## src/rtl/cb_sram_ctrl.sv

```systemverilog
// -----------------------------------------------------------------------------
// cb_sram_ctrl
//
// Bridges the LSU core-bus (split write-address / write-data / write-response
// and read-address / read-data channels) onto a single-port synchronous SRAM
// with a 1-cycle read latency.
//
// Package cb_pkg (in this file) carries the core-bus types shared with the
// rest of the core.
//
// Parameters
//   MEM_BASE     byte base address of the SRAM window
//   MEM_KB       SRAM size in KiB; AW word-address bits follow from it
//
// Ports
//   clk          sole clock
//   rst          asynchronous active-low reset
//   cb_mosi_i    core-bus requests from the LSU
//   cb_miso_o    core-bus responses to the LSU
//   sram_en_o    SRAM access enable
//   sram_we_o    SRAM byte write enables (0 = read)
//   sram_addr_o  SRAM word address
//   sram_wdata_o SRAM write data
//   sram_rdata_i SRAM read data, valid one cycle after a read enable
// -----------------------------------------------------------------------------

package cb_pkg;

    localparam logic [1:0] CB_OKAY   = 2'b00;
    localparam logic [1:0] CB_EXOKAY = 2'b01;
    localparam logic [1:0] CB_SLVERR = 2'b10;
    localparam logic [1:0] CB_DECERR = 2'b11;

    typedef struct packed {
        logic        wr_addr_valid;
        logic [31:0] wr_addr;
        logic [2:0]  wr_size;
        logic        wr_data_valid;
        logic [31:0] wr_data;
        logic [3:0]  wr_strobe;
        logic        wr_resp_ready;
        logic        rd_addr_valid;
        logic [31:0] rd_addr;
        logic [2:0]  rd_size;
        logic        rd_ready;
    } s_cb_mosi_t;

    typedef struct packed {
        logic        wr_addr_ready;
        logic        wr_data_ready;
        logic        wr_resp_valid;
        logic [1:0]  wr_resp_error;
        logic        rd_addr_ready;
        logic        rd_valid;
        logic [31:0] rd_data;
        logic [1:0]  rd_resp;
    } s_cb_miso_t;

endpackage

module cb_sram_ctrl
    import cb_pkg::*;
#(
    parameter logic [31:0] MEM_BASE = 32'h8000_0000,
    parameter int          MEM_KB   = 8,
    localparam int         AW       = $clog2(MEM_KB * 256)
) (
    input  logic           clk,
    input  logic           rst,
    input  s_cb_mosi_t     cb_mosi_i,
    output s_cb_miso_t     cb_miso_o,
    output logic           sram_en_o,
    output logic [3:0]     sram_we_o,
    output logic [AW-1:0]  sram_addr_o,
    output logic [31:0]    sram_wdata_o,
    input  logic [31:0]    sram_rdata_i
);

    // Window size in bytes, one bit wider than the address so the compare
    // cannot overflow even for a window ending at 4 GiB.
    localparam logic [32:0] MEM_BYTES = 33'(longint'(MEM_KB) * 64'd1024);

    // Read data channel: LIVE presents SRAM data straight from the macro,
    // HOLD presents the captured copy after the consumer stalled.
    typedef enum logic [1:0] {
        RD_IDLE = 2'd0,
        RD_LIVE = 2'd1,
        RD_HOLD = 2'd2
    } rd_state_t;

    // -------------------------------------------------------------------------
    // Address decode for both channels: index 0 = write, 1 = read
    // -------------------------------------------------------------------------
    logic [31:0]   dec_addr [2];
    logic [1:0]    dec_hit;
    logic [AW-1:0] dec_word [2];
    logic [1:0]    dec_unused;

    assign dec_addr[0] = cb_mosi_i.wr_addr;
    assign dec_addr[1] = cb_mosi_i.rd_addr;

    genvar gi;
    generate
        for (gi = 0; gi < 2; gi++) begin : g_dec
            logic [31:0] offset;
            assign offset          = dec_addr[gi] - MEM_BASE;
            assign dec_hit[gi]     = (dec_addr[gi] >= MEM_BASE) && ({1'b0, offset} < MEM_BYTES);
            assign dec_word[gi]    = offset[AW+1:2];
            // Byte offset and out-of-window bits never select anything.
            assign dec_unused[gi]  = ^{offset[31:AW+2], offset[1:0]};
        end
    endgenerate

    // Transfer size is irrelevant: every access is a full word with strobes.
    logic size_unused;
    assign size_unused = ^{cb_mosi_i.wr_size, cb_mosi_i.rd_size, dec_unused};

    // -------------------------------------------------------------------------
    // State
    // -------------------------------------------------------------------------
    logic          wa_vld_reg,        wa_vld_next;
    logic [AW-1:0] wa_addr_reg,       wa_addr_next;
    logic          wa_hit_reg,        wa_hit_next;
    logic          wr_resp_valid_reg, wr_resp_valid_next;
    logic [1:0]    wr_resp_err_reg,   wr_resp_err_next;
    rd_state_t     rd_state_reg,      rd_state_next;
    logic          rd_hit_reg,        rd_hit_next;
    logic [31:0]   hold_reg,          hold_next;

    // -------------------------------------------------------------------------
    // Handshakes
    // -------------------------------------------------------------------------
    logic        wr_data_ready;
    logic        wr_addr_ready;
    logic        wdata_fire;
    logic        waddr_fire;
    logic        rd_valid;
    logic        rd_done;
    logic        rd_addr_ready;
    logic        raddr_fire;
    logic [31:0] rd_data_cur;

    // A data beat may complete only while the response slot is free or is
    // being drained this very cycle.
    assign wr_data_ready = wa_vld_reg & ~(wr_resp_valid_reg & ~cb_mosi_i.wr_resp_ready);
    assign wdata_fire    = cb_mosi_i.wr_data_valid & wr_data_ready;
    // The slot refills in the cycle it empties, so writes stream one per clock.
    assign wr_addr_ready = ~wa_vld_reg | wdata_fire;
    assign waddr_fire    = cb_mosi_i.wr_addr_valid & wr_addr_ready;

    assign rd_valid      = (rd_state_reg != RD_IDLE);
    assign rd_done       = rd_valid & cb_mosi_i.rd_ready;
    // A write beat owns the SRAM port this cycle; the read waits.
    assign rd_addr_ready = ~wdata_fire & (~rd_valid | rd_done);
    assign raddr_fire    = cb_mosi_i.rd_addr_valid & rd_addr_ready;

    always_comb begin
        rd_data_cur = 32'd0;
        case (rd_state_reg)
            RD_LIVE: rd_data_cur = rd_hit_reg ? sram_rdata_i : 32'd0;
            RD_HOLD: rd_data_cur = hold_reg;
            default: rd_data_cur = 32'd0;
        endcase
    end

    // -------------------------------------------------------------------------
    // Next-state logic
    // -------------------------------------------------------------------------
    always_comb begin
        wa_vld_next        = wa_vld_reg;
        wa_addr_next       = wa_addr_reg;
        wa_hit_next        = wa_hit_reg;
        wr_resp_valid_next = wr_resp_valid_reg;
        wr_resp_err_next   = wr_resp_err_reg;

        if (waddr_fire) begin
            wa_vld_next  = 1'b1;
            wa_addr_next = dec_word[0];
            wa_hit_next  = dec_hit[0];
        end else if (wdata_fire) begin
            wa_vld_next  = 1'b0;
        end

        if (wdata_fire) begin
            wr_resp_valid_next = 1'b1;
            wr_resp_err_next   = wa_hit_reg ? CB_OKAY : CB_SLVERR;
        end else if (cb_mosi_i.wr_resp_ready) begin
            wr_resp_valid_next = 1'b0;
        end
    end

    always_comb begin
        rd_state_next = rd_state_reg;
        rd_hit_next   = rd_hit_reg;
        hold_next     = hold_reg;

        case (rd_state_reg)
            RD_IDLE: rd_state_next = RD_IDLE;
            RD_LIVE: rd_state_next = cb_mosi_i.rd_ready ? RD_IDLE : RD_HOLD;
            RD_HOLD: rd_state_next = cb_mosi_i.rd_ready ? RD_IDLE : RD_HOLD;
            default: rd_state_next = RD_IDLE;
        endcase

        // SRAM data is only valid for one cycle, so a stalled beat must be
        // captured on its first cycle.
        if (rd_state_reg == RD_LIVE && !cb_mosi_i.rd_ready) begin
            hold_next = rd_data_cur;
        end

        if (raddr_fire) begin
            rd_state_next = RD_LIVE;
            rd_hit_next   = dec_hit[1];
        end
    end

    // -------------------------------------------------------------------------
    // Registers
    // -------------------------------------------------------------------------
    always_ff @(posedge clk or negedge rst) begin
        if (!rst) begin
            wa_vld_reg        <= 1'b0;
            wa_addr_reg       <= '0;
            wa_hit_reg        <= 1'b0;
            wr_resp_valid_reg <= 1'b0;
            wr_resp_err_reg   <= CB_OKAY;
            rd_state_reg      <= RD_IDLE;
            rd_hit_reg        <= 1'b0;
            hold_reg          <= 32'd0;
        end else begin
            wa_vld_reg        <= wa_vld_next;
            wa_addr_reg       <= wa_addr_next;
            wa_hit_reg        <= wa_hit_next;
            wr_resp_valid_reg <= wr_resp_valid_next;
            wr_resp_err_reg   <= wr_resp_err_next;
            rd_state_reg      <= rd_state_next;
            rd_hit_reg        <= rd_hit_next;
            hold_reg          <= hold_next;
        end
    end

    // -------------------------------------------------------------------------
    // SRAM port. Gated by rst so a read request presented during reset
    // cannot reach the macro while the ready outputs sit at their reset values.
    // -------------------------------------------------------------------------
    always_comb begin
        sram_en_o    = 1'b0;
        sram_we_o    = 4'b0000;
        sram_addr_o  = '0;
        sram_wdata_o = 32'd0;
        if (rst) begin
            if (wdata_fire && wa_hit_reg) begin
                sram_en_o    = 1'b1;
                sram_we_o    = cb_mosi_i.wr_strobe;
                sram_addr_o  = wa_addr_reg;
                sram_wdata_o = cb_mosi_i.wr_data;
            end else if (raddr_fire && dec_hit[1]) begin
                sram_en_o    = 1'b1;
                sram_addr_o  = dec_word[1];
            end
        end
    end

    // -------------------------------------------------------------------------
    // Core-bus responses
    // -------------------------------------------------------------------------
    always_comb begin
        cb_miso_o               = '0;
        cb_miso_o.wr_addr_ready = wr_addr_ready;
        cb_miso_o.wr_data_ready = wr_data_ready;
        cb_miso_o.wr_resp_valid = wr_resp_valid_reg;
        cb_miso_o.wr_resp_error = wr_resp_valid_reg ? wr_resp_err_reg : CB_OKAY;
        cb_miso_o.rd_addr_ready = rd_addr_ready;
        cb_miso_o.rd_valid      = rd_valid;
        cb_miso_o.rd_data       = rd_data_cur;
        cb_miso_o.rd_resp       = (rd_valid && !rd_hit_reg) ? CB_SLVERR : CB_OKAY;
    end

endmodule

```

## config.mk

```make
export PLATFORM = asap7
export DESIGN_NAME = cb_sram_ctrl
export DESIGN_NICKNAME = d
export VERILOG_FILES = /design/src/rtl/cb_sram_ctrl.sv
export SDC_FILE = /design/constraint.sdc
export NUM_CORES = 1
export LEC_CHECK = 0
export CAP_MARGIN = 20
export CELL_PAD_IN_SITES_DETAIL_PLACEMENT = 1
export CELL_PAD_IN_SITES_GLOBAL_PLACEMENT = 1
export CORE_MARGIN = 1
export CORE_UTILIZATION = 49
export CORNER = BC
export CTS_CLUSTER_SIZE = 25
export DETAILED_ROUTE_END_ITERATION = 16
export DONT_BUFFER_PORTS = 1
export PLACE_DENSITY = 0.84
export SLEW_MARGIN = 25
export SYNTH_ARGS = -nofsm -noshare
export SYNTH_HDL_FRONTEND = slang
export SYNTH_SLANG_ARGS = --single-unit
```

## constraint.sdc

```tcl
# times in ps, capacitances in fF
create_clock -name clk -period 530 [get_ports clk]
set_input_delay 79.5 -clock clk [delete_from_list [all_inputs] [get_ports clk]]
set_output_delay 79.5 -clock clk [all_outputs]
set_load 1 [all_outputs]
```

== After elaboration in Yosys (flattened, before gate mapping) ==
Index checks and enable logic that the tools add are counted.

* Bitwise logic cells: 14
* Add/sub/neg operators: 2
* Reduce and logical (&&, ||, !) cells: 12
* Mux-type cells: 22
* Div/mod/pow operators: 0
* Multipliers: 0
* $lt $le $gt $ge: 4
* Shift-type cells: 0
* Equality and inequality tests: 2

{| class="wikitable"
|+ Operators by type and width
! operator !! count
|-
| $mux 32 || 3
|-
| $ge 32x32->1 const B || 2
|-
| $lt 32x14->1 const B || 2
|-
| $pmux 32 s2 || 1
|-
| $sub 32x32->32 const B || 2
|-
| $mux 11 || 3
|-
| $mux 2 || 6
|-
| $mux 4 || 2
|-
| $and 1x1->1 || 7
|-
| $mux 1 || 7
|-
| $logic_and 1x1->1 || 6
|-
| $reduce_bool 2->1 || 3
|-
| $not 1->1 || 5
|-
| $eq 2x1->1 const B || 1
|-
| $eq 2x2->1 const B || 1
|-
| $logic_not 1->1 || 2
|-
| $or 1x1->1 || 2
|-
| $reduce_or 2->1 || 1
|}

* Memory bits (read-only): 0
* Output and inout port bits: 89
* Input bits: 145
* Register bits: 51
* Memory bits (writable): 0
* Logic and storage cells: 64
* Latch bits: 0
* Memories kept: 0

== Logic depth before layout (Yosys ltp) ==
Gate-level depths: netlist of run 1.

* Word-level depth: 12
* Mapped depth: 7
* Gate-level depth less buffers: 4

== Least setup slack after synthesis of run 1 ==
Ideal clock, no wire load.

* Path type: input -> output
* From: input port cb_mosi_i[74] in the netlist's numbering
* To: output port sram_wdata_o[16]
* Arrival: 183.1 ps
* Required time: 450.5 ps
* Setup slack: 267.4 ps
* Stages on the path: 5
* Path buffers: 2
* Path through: OA21x2 > AND3x1 > BUFx2 > BUFx3 > AND3x1

* Longest elaborated chain between the ends: 4

{| class="wikitable"
|+ RTL lines
! item !! RTL line !! source
|-
| start: declaration || 70 || <nowiki>input s_cb_mosi_t cb_mosi_i,</nowiki>
|-
| $and 1x1->1 || 146 || <nowiki>assign wdata_fire = cb_mosi_i.wr_data_valid & wr_data_ready;</nowiki>
|-
| $logic_and 1x1->1 || 251 || <nowiki>if (wdata_fire && wa_hit_reg) begin</nowiki>
|-
| $mux 32 || 251 ||
|-
| $mux 32 || 250 || <nowiki>if (rst) begin</nowiki>
|-
| end: declaration || 75 || <nowiki>output logic [31:0] sram_wdata_o,</nowiki>
|}

No other way between the ends.

== Worst setup path in the final report of run 1 ==
* From: register wr_resp_valid_reg
* To: output port sram_addr_o[9]

* Longest elaborated chain between the ends: 11
* Elaborated cells between the ends (all ways): 12
* Those cells by class: mux: 3; bitwise: 7; reduce/logical: 2

{| class="wikitable"
|+ RTL lines
! item !! RTL line !! source
|-
| start: declaration || 124 || <nowiki>logic wr_resp_valid_reg, wr_resp_valid_next;</nowiki>
|-
| start signal: assignment || 233 || <nowiki>wr_resp_valid_reg <= wr_resp_valid_next;</nowiki>
|-
| $and 1x1->1 (*) || 145 || <nowiki>assign wr_data_ready = wa_vld_reg & ~(wr_resp_valid_reg & ~cb_mosi_i.wr_resp_ready);</nowiki>
|-
| $not 1->1 (*) || 145 ||
|-
| $and 1x1->1 (*) || 145 ||
|-
| $and 1x1->1 (*) || 146 ||
|-
| $not 1->1 || 154 || <nowiki>assign rd_addr_ready = ~wdata_fire & (~rd_valid | rd_done);</nowiki>
|-
| $and 1x1->1 || 154 ||
|-
| $and 1x1->1 || 155 || <nowiki>assign raddr_fire = cb_mosi_i.rd_addr_valid & rd_addr_ready;</nowiki>
|-
| $logic_and 1x1->1 || 256 || <nowiki>end else if (raddr_fire && dec_hit[1]) begin</nowiki>
|-
| $mux 11 || 256 ||
|-
| $mux 11 (*) || 251 ||
|-
| $mux 11 (*) || 250 ||
|-
| end: declaration || 74 || <nowiki>output logic [AW-1:0] sram_addr_o,</nowiki>
|}

Mark *: on every way between the ends. The rest lies on a longest branch, timed or not.

==> results of run 1 <==
-- logic make-up after synthesis --
family / count (synthesis) / synth area share [%]
and+or+nand+nor: 117 / 22.1
xor gates and xnor gates: 1 / 0.332
AOI/OAI and AO/OA: 96 / 21.5
buffers and inverters: 129 / 16.6
DFF: 50 / 39.2
other: 2 / 0.181
-- area by class of cell --
| type | instances | area share [%] |
|---|---|---|
| Clock buffer | 8 | 1.76 |
| Inverter | 57 | 5.23 |
| Multi-Input combinational cell | 214 | 44.4 |
| Sequential cell | 50 | 39.5 |
| Tap cell | 72 | 4.38 |
| Tie cell | 52 | 4.74 |
-- layout by cell type (no fill, tap or decap), drive strengths merged, types with 2 or more instances in the layout --
cell,Yosys,layout
INV,57,57
DFFASRHQN,50,50
TIEHI,1,50
AND3,49,49
AO32,43,43
OA21,36,36
NAND2,35,35
NOR2,18,18
AO21,14,14
BUF,72,8
OR4,5,5
OR5,3,3
OR3,3,3
AND2,2,2
TIELO,1,2
-- worst max path at each step --
stage	startpoint	endpoint	slack, ps	cells past startpoint
finish	wr_resp_valid_reg$_DFFE_PN0P_	sram_addr_o[9]	166	3
floorplan	cb_mosi_i[74]	sram_wdata_o[16]	267	5
global placement	cb_mosi_i[74]	sram_en_o	202	3
detailed placement	cb_mosi_i[37]	sram_addr_o[9]	201	3
CTS	wr_resp_valid_reg$_DFFE_PN0P_	sram_en_o	169	3
global route	wr_resp_valid_reg$_DFFE_PN0P_	sram_en_o	158	3
-- metal layers --
| metal | wire length, microns | global-route usage [%] | part of all wire (%) | up-vias |
|---|---|---|---|---|
| M7 | 0 | 0 | 0 | - |
| M4 | 222 | 4.98 | 19 | 114 |
| M1 | - | - | - | 1230 |
| M2 | 329 | 18.3 | 29 | 1811 |
| M6 | 0 | 0 | 0 | 0 |
| M3 | 474 | 16.6 | 42 | 346 |
| M5 | 113 | 5.12 | 9.9 | 0 |
-- worst max-delay path: cells and delay by family (launching register included) --
kind	cells	cell delay, ps
AOI/OAI and AO/OA	2	84
DFF	1	61
and+or+nand+nor	1	86
-- through the flow --
stage,cell area (sq um),total power [mW]
3_5_place_dp,47.1,0.364
5_1_grt,48.0,0.456
2_1_floorplan,50.5,0.367
3_3_place_gp,47.1,0.360
4_1_cts,48.0,0.443
6_report,48.0,0.441
-- power by group through the flow --
| stage | Sequential (mW) | Clock, mW | Combinational, mW |
|---|---|---|---|
| floorplan | 0.216 | 0 | 0.151 |
| global placement | 0.222 | 0 | 0.138 |
| detailed placement | 0.223 | 0 | 0.141 |
| CTS | 0.219 | 0.0819 | 0.141 |
| global route | 0.222 | 0.0855 | 0.149 |
| finish | 0.219 | 0.0805 | 0.142 |
==> flow_metrics.tcl, run 1 <==
set metrics [dict create \
    cts_hold_buf 0 \
    power.density_nw_per_um2 9210 \
    yosys.area.top_type "DFFASRHQNx1" \
    register_area_sq_um 19.0 \
    yosys-top-cells-area "DFFASRHQNx1, BUFx2, AND3x1" \
    power_frac_comb_pct 32.1 \
    fin_util_pct 49.9 \
    tns_ps 0 \
    final-setup-viol-count 0 \
    totalWireLength_mm 1.14 \
    async_flop_share_pct 100 \
    vias_per_cell 7.73 \
    synth.avg_cell_area_sq_um 0.122 \
    internal-power_mw 0.297 \
    cts_tree "built" \
    grtUsageTotal_pct 9.03 \
    hp-class "in -> async" \
    remaining_drc_errors 0 \
    fillerInstances 682 \
    period_needed_ps 364 \
    pwr-share-clk_pct 18.2 \
    die_area_sq_um 142 \
    cts_buffer_depth 2 \
    p_sw_mw 0.144 \
    synthCells 395 \
    synth_ff_type "DFFASRHQNx1" \
    fin_nets 525 \
    p_sw_share_pct 32.7 \
    htree_num_levels 2 \
    dp.cells 445 \
    yosys_warnings 1 \
    io_pins 234 \
    timing.rr.end "hold_reg[13]$_DFFE_PN0P_" \
    rsz0062_at_grt "no" \
    cts_buffers 5 \
    hpwlAfterDp_microns 870 \
    grt_pass1_wl_mm 1.66 \
    clock_sinks 50 \
    max_cap_viol_count 0 \
    pwr-share-seq_pct 49.6 \
    synthesis.area_sq_um 48.3 \
    yosysMostFrequentCell "BUFx2" \
    cpPeakStageDelay_ps 86 \
    r2r_setup_slack_ps 196 \
    drive_gt1_share_pct 15.7 \
    die_y_microns 11.9 \
    postCtsSetupRepairBufs 0 \
    ys_seq_elements 50 \
    r2r_cells 4 \
    area_growth_pct -0.754 \
    ctsResizeCount 0 \
    port_buffers 0 \
    synth_cell_types 27 \
    crit_path_end_kind "output pin" \
    crit_slowest_cell "AND3x1" \
    multi_input_area_sq_um 21.3 \
    path_max_fanout 49 \
    setup_ws_ps 166 \
    peakVddDrop_v 0.00182 \
    worstPathRequired_ps 451 \
    slew_viol_final 0 \
    fp-row-count 36 \
    holdWs_ps 22.6 \
    pre_cts_ws_ps 201 \
    largest_reg_flops 32 \
    netlist.area_leader.share_pct 39.2 \
    die_w_microns 11.9 \
    finClkSkew_ps 3.52 \
    wire_per_inst_microns 2.51 \
    grt.overflow.total 0 \
    num_antenna_cells 0 \
    critPathLaunchType "register" \
    fp.coreArea_sq_um 96.1 \
    stdcell_count 453 \
    max_freq_mhz 2750 \
    insertion_delay_ps 41 \
    path_cells "OA21x2 > AND3x1 > AO32x2" \
    grt_max_degree 110 \
    drt_iter0_drc 122 \
    p_leak_nw 21.5 \
    vias 3501 \
    critical_path_class "reg -> out" \
    initial_core_util_pct 50.3 \
    arrival_ps 284 \
    status "finished, final reports clean" \
    root_buffer "BUFx2" \
    hold_viol_final 0 \
    r2r-start "rd_state_reg[1]$_DFF_PN0_" \
    clk_pin_slew_ps 31 \
    ant_nets 0 \
    ys_seq_area_share_pct 39.2 \
    dr.pass1.iters 4 \
    grt_pass1_vias 3352 \
    tightestPinTransition_ps 255 \
    globalplace.congestion 0.556 \
    ys_top_cells_by_count "BUFx2, INVx1, DFFASRHQNx1, AND3x1, OA21x2" \
    min_period_over_period_pct 68.6 \
    slew_headroom_pct 20.4 \
]
(Power assumes the default switching activity.)
==> inputs of run 2 (changes only) <==
- CORE_UTILIZATION: 49 -> 46
- PLACE_DENSITY: 0.84 -> 0.79
- clock period: 530 -> 380 ps (I/O delays scaled with it)
==> run 2 against run 1 <==
Net effect: combinational power grew 44%; utilization fell by 2.3 points; clock skew barely moved; critical path type unchanged; via count grew 1.5%; sequential power grew 38%; largest cell class unchanged; sequential cell count unchanged; design area up 1.3%; clock power increased by 44%; die area is 5.4% higher; worst hold slack got worse by 11 ps.
==> flow_metrics.tcl, run 2 (same netlist as run 1, synthesis figures left out) <==
set metrics [dict create \
    htree_num_levels 2 \
    peakVddDrop_v 0.00313 \
    totalWireLength_mm 1.19 \
    fillerInstances 705 \
    dp.cells 452 \
    path_cells "BUFx3 > INVx1 > AND3x2 > AO32x1" \
    slew_viol_final 0 \
    grtUsageTotal_pct 9.22 \
    postCtsSetupRepairBufs 0 \
    initial_core_util_pct 47.4 \
    vias 3555 \
    cts_buffers 5 \
    cts_tree "built" \
    final-setup-viol-count 0 \
    grt.overflow.total 0 \
    globalplace.congestion 0.563 \
    slew_headroom_pct 46.5 \
    final_common_cell "INVx1" \
    vias_per_cell 7.73 \
    critPathLaunchType "register" \
    layout_common_cells "INVx1, DFFASRHQNx1, TIEHIx1" \
    max_cap_viol_count 0 \
    worstPathRequired_ps 323 \
    period_needed_ps 320 \
    critPathTopFamily "flip-flops" \
    rsz0062_at_grt "no" \
    cpPeakStageDelay_ps 68 \
    grt_max_degree 61 \
    p_leak_nw 22.2 \
    die_area_sq_um 150 \
    root_buffer "BUFx2" \
    stdcell_count 460 \
    drt_iter0_drc 162 \
    max_freq_mhz 3130 \
    clk_pin_slew_ps 33 \
    finClkSkew_ps 3.51 \
    hpwlAfterDp_microns 898 \
    wire_per_inst_microns 2.58 \
    power.density_nw_per_um2 12800 \
    crit_slowest_cell "DFFASRHQNx1" \
    io_pins 234 \
    hp-class "in -> reg" \
    status "finished, final reports clean" \
    area_growth_pct 0.513 \
    port_buffers 0 \
    ant_nets 0 \
    largest_reg_flops 32 \
    num_antenna_cells 0 \
    fp-row-count 37 \
    path_max_fanout 32 \
    grt_pass1_vias 3419 \
    hold_viol_final 0 \
    die_y_microns 12.2 \
    cts_hold_buf 1 \
    tns_ps 0 \
    register_area_sq_um 19.0 \
    crit_path_end_kind "output pin" \
    fin_nets 531 \
    insertion_delay_ps 41 \
    drive_gt1_share_pct 16.8 \
    remaining_drc_errors 0 \
    die_w_microns 12.2 \
    cts_buffer_depth 2 \
    fp.coreArea_sq_um 102 \
    grt_pass1_wl_mm 1.77 \
    min_period_over_period_pct 84.1 \
    ctsResizeCount 0 \
    clock_sinks 50 \
    dr.pass1.iters 3 \
    critical_path_class "reg -> out" \
    multi_input_area_sq_um 21.3 \
    arrival_ps 263 \
    cp.buffers_inverters 2 \
    tightestPinTransition_ps 171 \
]
-- run 2: power breakdown --
| group | switching, mW | internal [mW] |
|---|---|---|
| Clock | 0.0623 | 0.0537 |
| Combinational | 0.0981 | 0.105 |
| Sequential | 0.0460 | 0.257 |
| Total | 0.206 | 0.416 |
-- run 2: area by class of cell --
type                            count  share of cell area, %
Multi-Input combinational cell    214                   43.8
Inverter                           57                   5.16
Sequential cell                    50                   39.0
Tap cell                           74                   4.44
Tie cell                           52                   4.68
Clock buffer                        7                   1.71
Timing Repair Buffer                6                   1.17
-- run 2: metrics by stage --
| stage | hold slack (ps) | cell area (sq um) | power (mW) | util [%] | setup slack, ps |
|---|---|---|---|---|---|
| final | 11.4 | 48.6 | 0.622 | 47.6 | 60.5 |
| after global routing | 6.87 | 48.6 | 0.645 | 47.6 | 50.4 |
| after CTS | 9.91 | 48.6 | 0.626 | 47.6 | 72.0 |
| after detailed placement | 41.7 | 47.7 | 0.507 | 46.7 | 120 |
| after global placement | 43.9 | 47.7 | 0.502 | 46.7 | 123 |
| after floorplan | 40.1 | 50.5 | 0.512 | - | 160 |
-- run 2: final timing paths --
path / start / end / slack (ps) / depth (start not counted)
max in group asynchronous: rst / hold_reg[6]$_DFFE_PN0P_ / 296 / 1
min in group asynchronous: rst / hold_reg[11]$_DFFE_PN0P_ / 40 / 1
worst min-delay path: cb_mosi_i[87] / wa_addr_reg[7]$_DFFE_PN0P_ / 11 / 1
worst max-delay path: rd_state_reg[0]$_DFF_PN0_ / cb_miso_o[19] / 60 / 4
worst max register to register: rd_state_reg[0]$_DFF_PN0_ / hold_reg[14]$_DFFE_PN0P_ / 93 / 5
worst min register to register: hold_reg[6]$_DFFE_PN0P_ / hold_reg[6]$_DFFE_PN0P_ / 50 / 2
-- run 2: metal layers --
layer	global-route usage, %	wire, microns	vias to the layer above
M1	-	-	1241
M2	19.5	406	1881
M3	16.3	502	322
M4	4.92	168	111
M5	5.20	111	0
M6	0	0	0
M7	0	0	-
-- run 2: worst reg2reg max path, stage by stage, from the launching register on --
cell,delay (ps)
DFFASRHQNx1,68
BUFx3,35
OR3x2,72
BUFx6f,41
NAND2x1,43
OA21x2,18
==> inputs of run 3 (changes only) <==
- CORE_UTILIZATION: 46 -> 41
- PLACE_DENSITY: 0.79 -> 0.75
- clock period: 380 -> 290 ps (I/O delays scaled with it)
==> run 3 against run 2 <==
Net effect: utilization is 3.8 points lower; largest cell class unchanged; largest power group unchanged; sequential cell count stayed put; highest routed layer unchanged; wire length is 1.7% higher; clock-buffer cell count is 1 higher; worst hold slack worse by 5.6 ps; first-iteration DRC count is 50% lower; design area is 2.7% higher.
==> flow_metrics.tcl, run 3 (same netlist as run 1, synthesis figures left out) <==
set metrics [dict create \
    status "finished, final reports clean" \
    slew_viol_final 0 \
    insertion_delay_ps 44 \
    setup_ws_ps 23.9 \
    arrival_ps 223 \
    wire_per_inst_microns 2.53 \
    initial_core_util_pct 42.5 \
    hold_viol_final 0 \
    grt.overflow.total 0 \
    layout_common_cells "INVx1, DFFASRHQNx1, TIEHIx1" \
    clock_sinks 50 \
    finClkSkew_ps 3.29 \
    cts_tree "built" \
    max_freq_mhz 3760 \
    dp.cells 455 \
    tns_ps 0 \
    grt_pass1_vias 3652 \
    final-setup-viol-count 0 \
    stdcell_count 478 \
    max_cap_viol_count 0 \
    grt.busiest_layer "M2" \
    path_cells "OA21x2 > AOI22x1 > AND5x2 > AO32x2" \
    wl_m4_microns 187 \
    die_area_sq_um 165 \
    die_y_microns 12.9 \
    fp-row-count 39 \
    period_needed_ps 266 \
    drt-m2-wl_microns 386 \
    use_m3_pct 16.1 \
    cts_buffers 5 \
    power.density_nw_per_um2 16800 \
    placement.cell_area_sq_um 47.7 \
    hpwlAfterDp_microns 886 \
    dr.pass1.iters 4 \
    register_area_sq_um 19.0 \
    remaining_drc_errors 0 \
    fillerInstances 760 \
    clk_pin_slew_ps 21 \
    wl_m3_microns 524 \
    critical_path_class "reg -> out" \
    area_growth_pct 3.23 \
    drt_iter0_drc 81 \
    num_antenna_cells 0 \
    vias 3587 \
    grt_pass1_wl_mm 1.82 \
    fp.coreArea_sq_um 114 \
    cts_buffer_depth 2 \
    grt_max_degree 65 \
    io_pins 234 \
    final_common_cell "INVx1" \
    largest_reg_flops 32 \
    crit_path_end_kind "output pin" \
    p_leak_nw 23.0 \
    m4_usage_pct 5.03 \
    port_buffers 0 \
    tightestPinTransition_ps 172 \
    fin_area_sq_um 49.9 \
    cpPeakStageDelay_ps 60 \
    peakVddDrop_v 0.00588 \
    htree_num_levels 2 \
    pre_cts_ws_ps 72.4 \
    grtUsageTotal_pct 8.47 \
    hp-class "in -> reg" \
    p_total_mw 0.837 \
    totalWireLength_mm 1.21 \
    drive_gt1_share_pct 19.8 \
    root_buffer "BUFx4" \
    path_max_fanout 13 \
    fin_nets 544 \
    vias_per_cell 7.50 \
    ant_nets 0 \
    slew_headroom_pct 46.3 \
    crit_slowest_cell "DFFASRHQNx1" \
    rsz0062_at_grt "no" \
    multi_input_area_sq_um 21.3 \
    postCtsSetupRepairBufs 0 \
    critPathLaunchType "register" \
    min_period_over_period_pct 91.7 \
    die_w_microns 12.9 \
    globalplace.congestion 0.534 \
    m2_usage_pct 16.1 \
    worstPathRequired_ps 247 \
]
## run 3: cell types whose count changed in the layout (fill, tap and decap cells not counted)
cell	before	now
BUFx12	2	0
BUFx8	0	3
BUFx3	4	2
BUFx6f	1	2
BUFx4	0	5
BUFx2	6	15
## run 3: per-layer routing
metal  vias to the layer above  part of all wire [%]
M7                           -                     0
M6                           0                     0
M5                           0                   9.1
M4                         103                    15
M3                         330                    43
M2                        1886                    32
M1                        1268                     -
## run 3: worst max-delay path: cells and delay by family, from the launching register on
family	cells	cell delay, ps
and+or+nand+nor	1	40
AOI/OAI and AO/OA	3	76
DFF	1	60
## run 3: layout make-up
| type | instances | area share [%] |
|---|---|---|
| repair buffers | 19 | 3.13 |
| tie cells | 52 | 4.56 |
| flip-flops and latches | 50 | 38.0 |
| inverters | 57 | 5.03 |
| multi-input cells | 214 | 42.6 |
| clock buffers | 8 | 2.08 |
| well taps | 78 | 4.56 |
## run 3: through the flow
step                      utilization, %  hold slack, ps
after global routing                43.9            4.51
after detailed placement            42.0            34.5
after global placement              42.0            34.6
after floorplan                        -            26.6
after CTS                           43.9            5.50
final                               43.9            5.82
## run 3: repair_timing
| item | in CTS | in global routing |
|---|---|---|
| endpoints found under the hold margin | 64 | 0 |
| resized for setup | 0 | 0 |
| hold buffers | 15 | 0 |
## run 3: worst paths after layout
check                                         startpoint                  endpoint  slack (ps)  cells after the start
max                        wr_resp_valid_reg$_DFFE_PN0P_            sram_addr_o[9]          24                      4
min                                        cb_mosi_i[94]    wa_hit_reg$_DFFE_PN0P_           6                      2
max reg2reg                    rd_state_reg[0]$_DFF_PN0_  hold_reg[13]$_DFFE_PN0P_          61                      5
min reg2reg                     hold_reg[20]$_DFFE_PN0P_  hold_reg[20]$_DFFE_PN0P_          49                      2
max in group asynchronous                            rst  hold_reg[12]$_DFFE_PN0P_         223                      1
min in group asynchronous                            rst    wa_hit_reg$_DFFE_PN0P_          33                      1
## run 3: power breakdown
part | switching (mW) | internal, mW | leakage [nW]
combinational | 0.131 | 0.141 | 16.2
sequential | 0.0590 | 0.337 | 5.87
clock | 0.0814 | 0.0879 | 0.837
total | 0.271 | 0.566 | 23.0
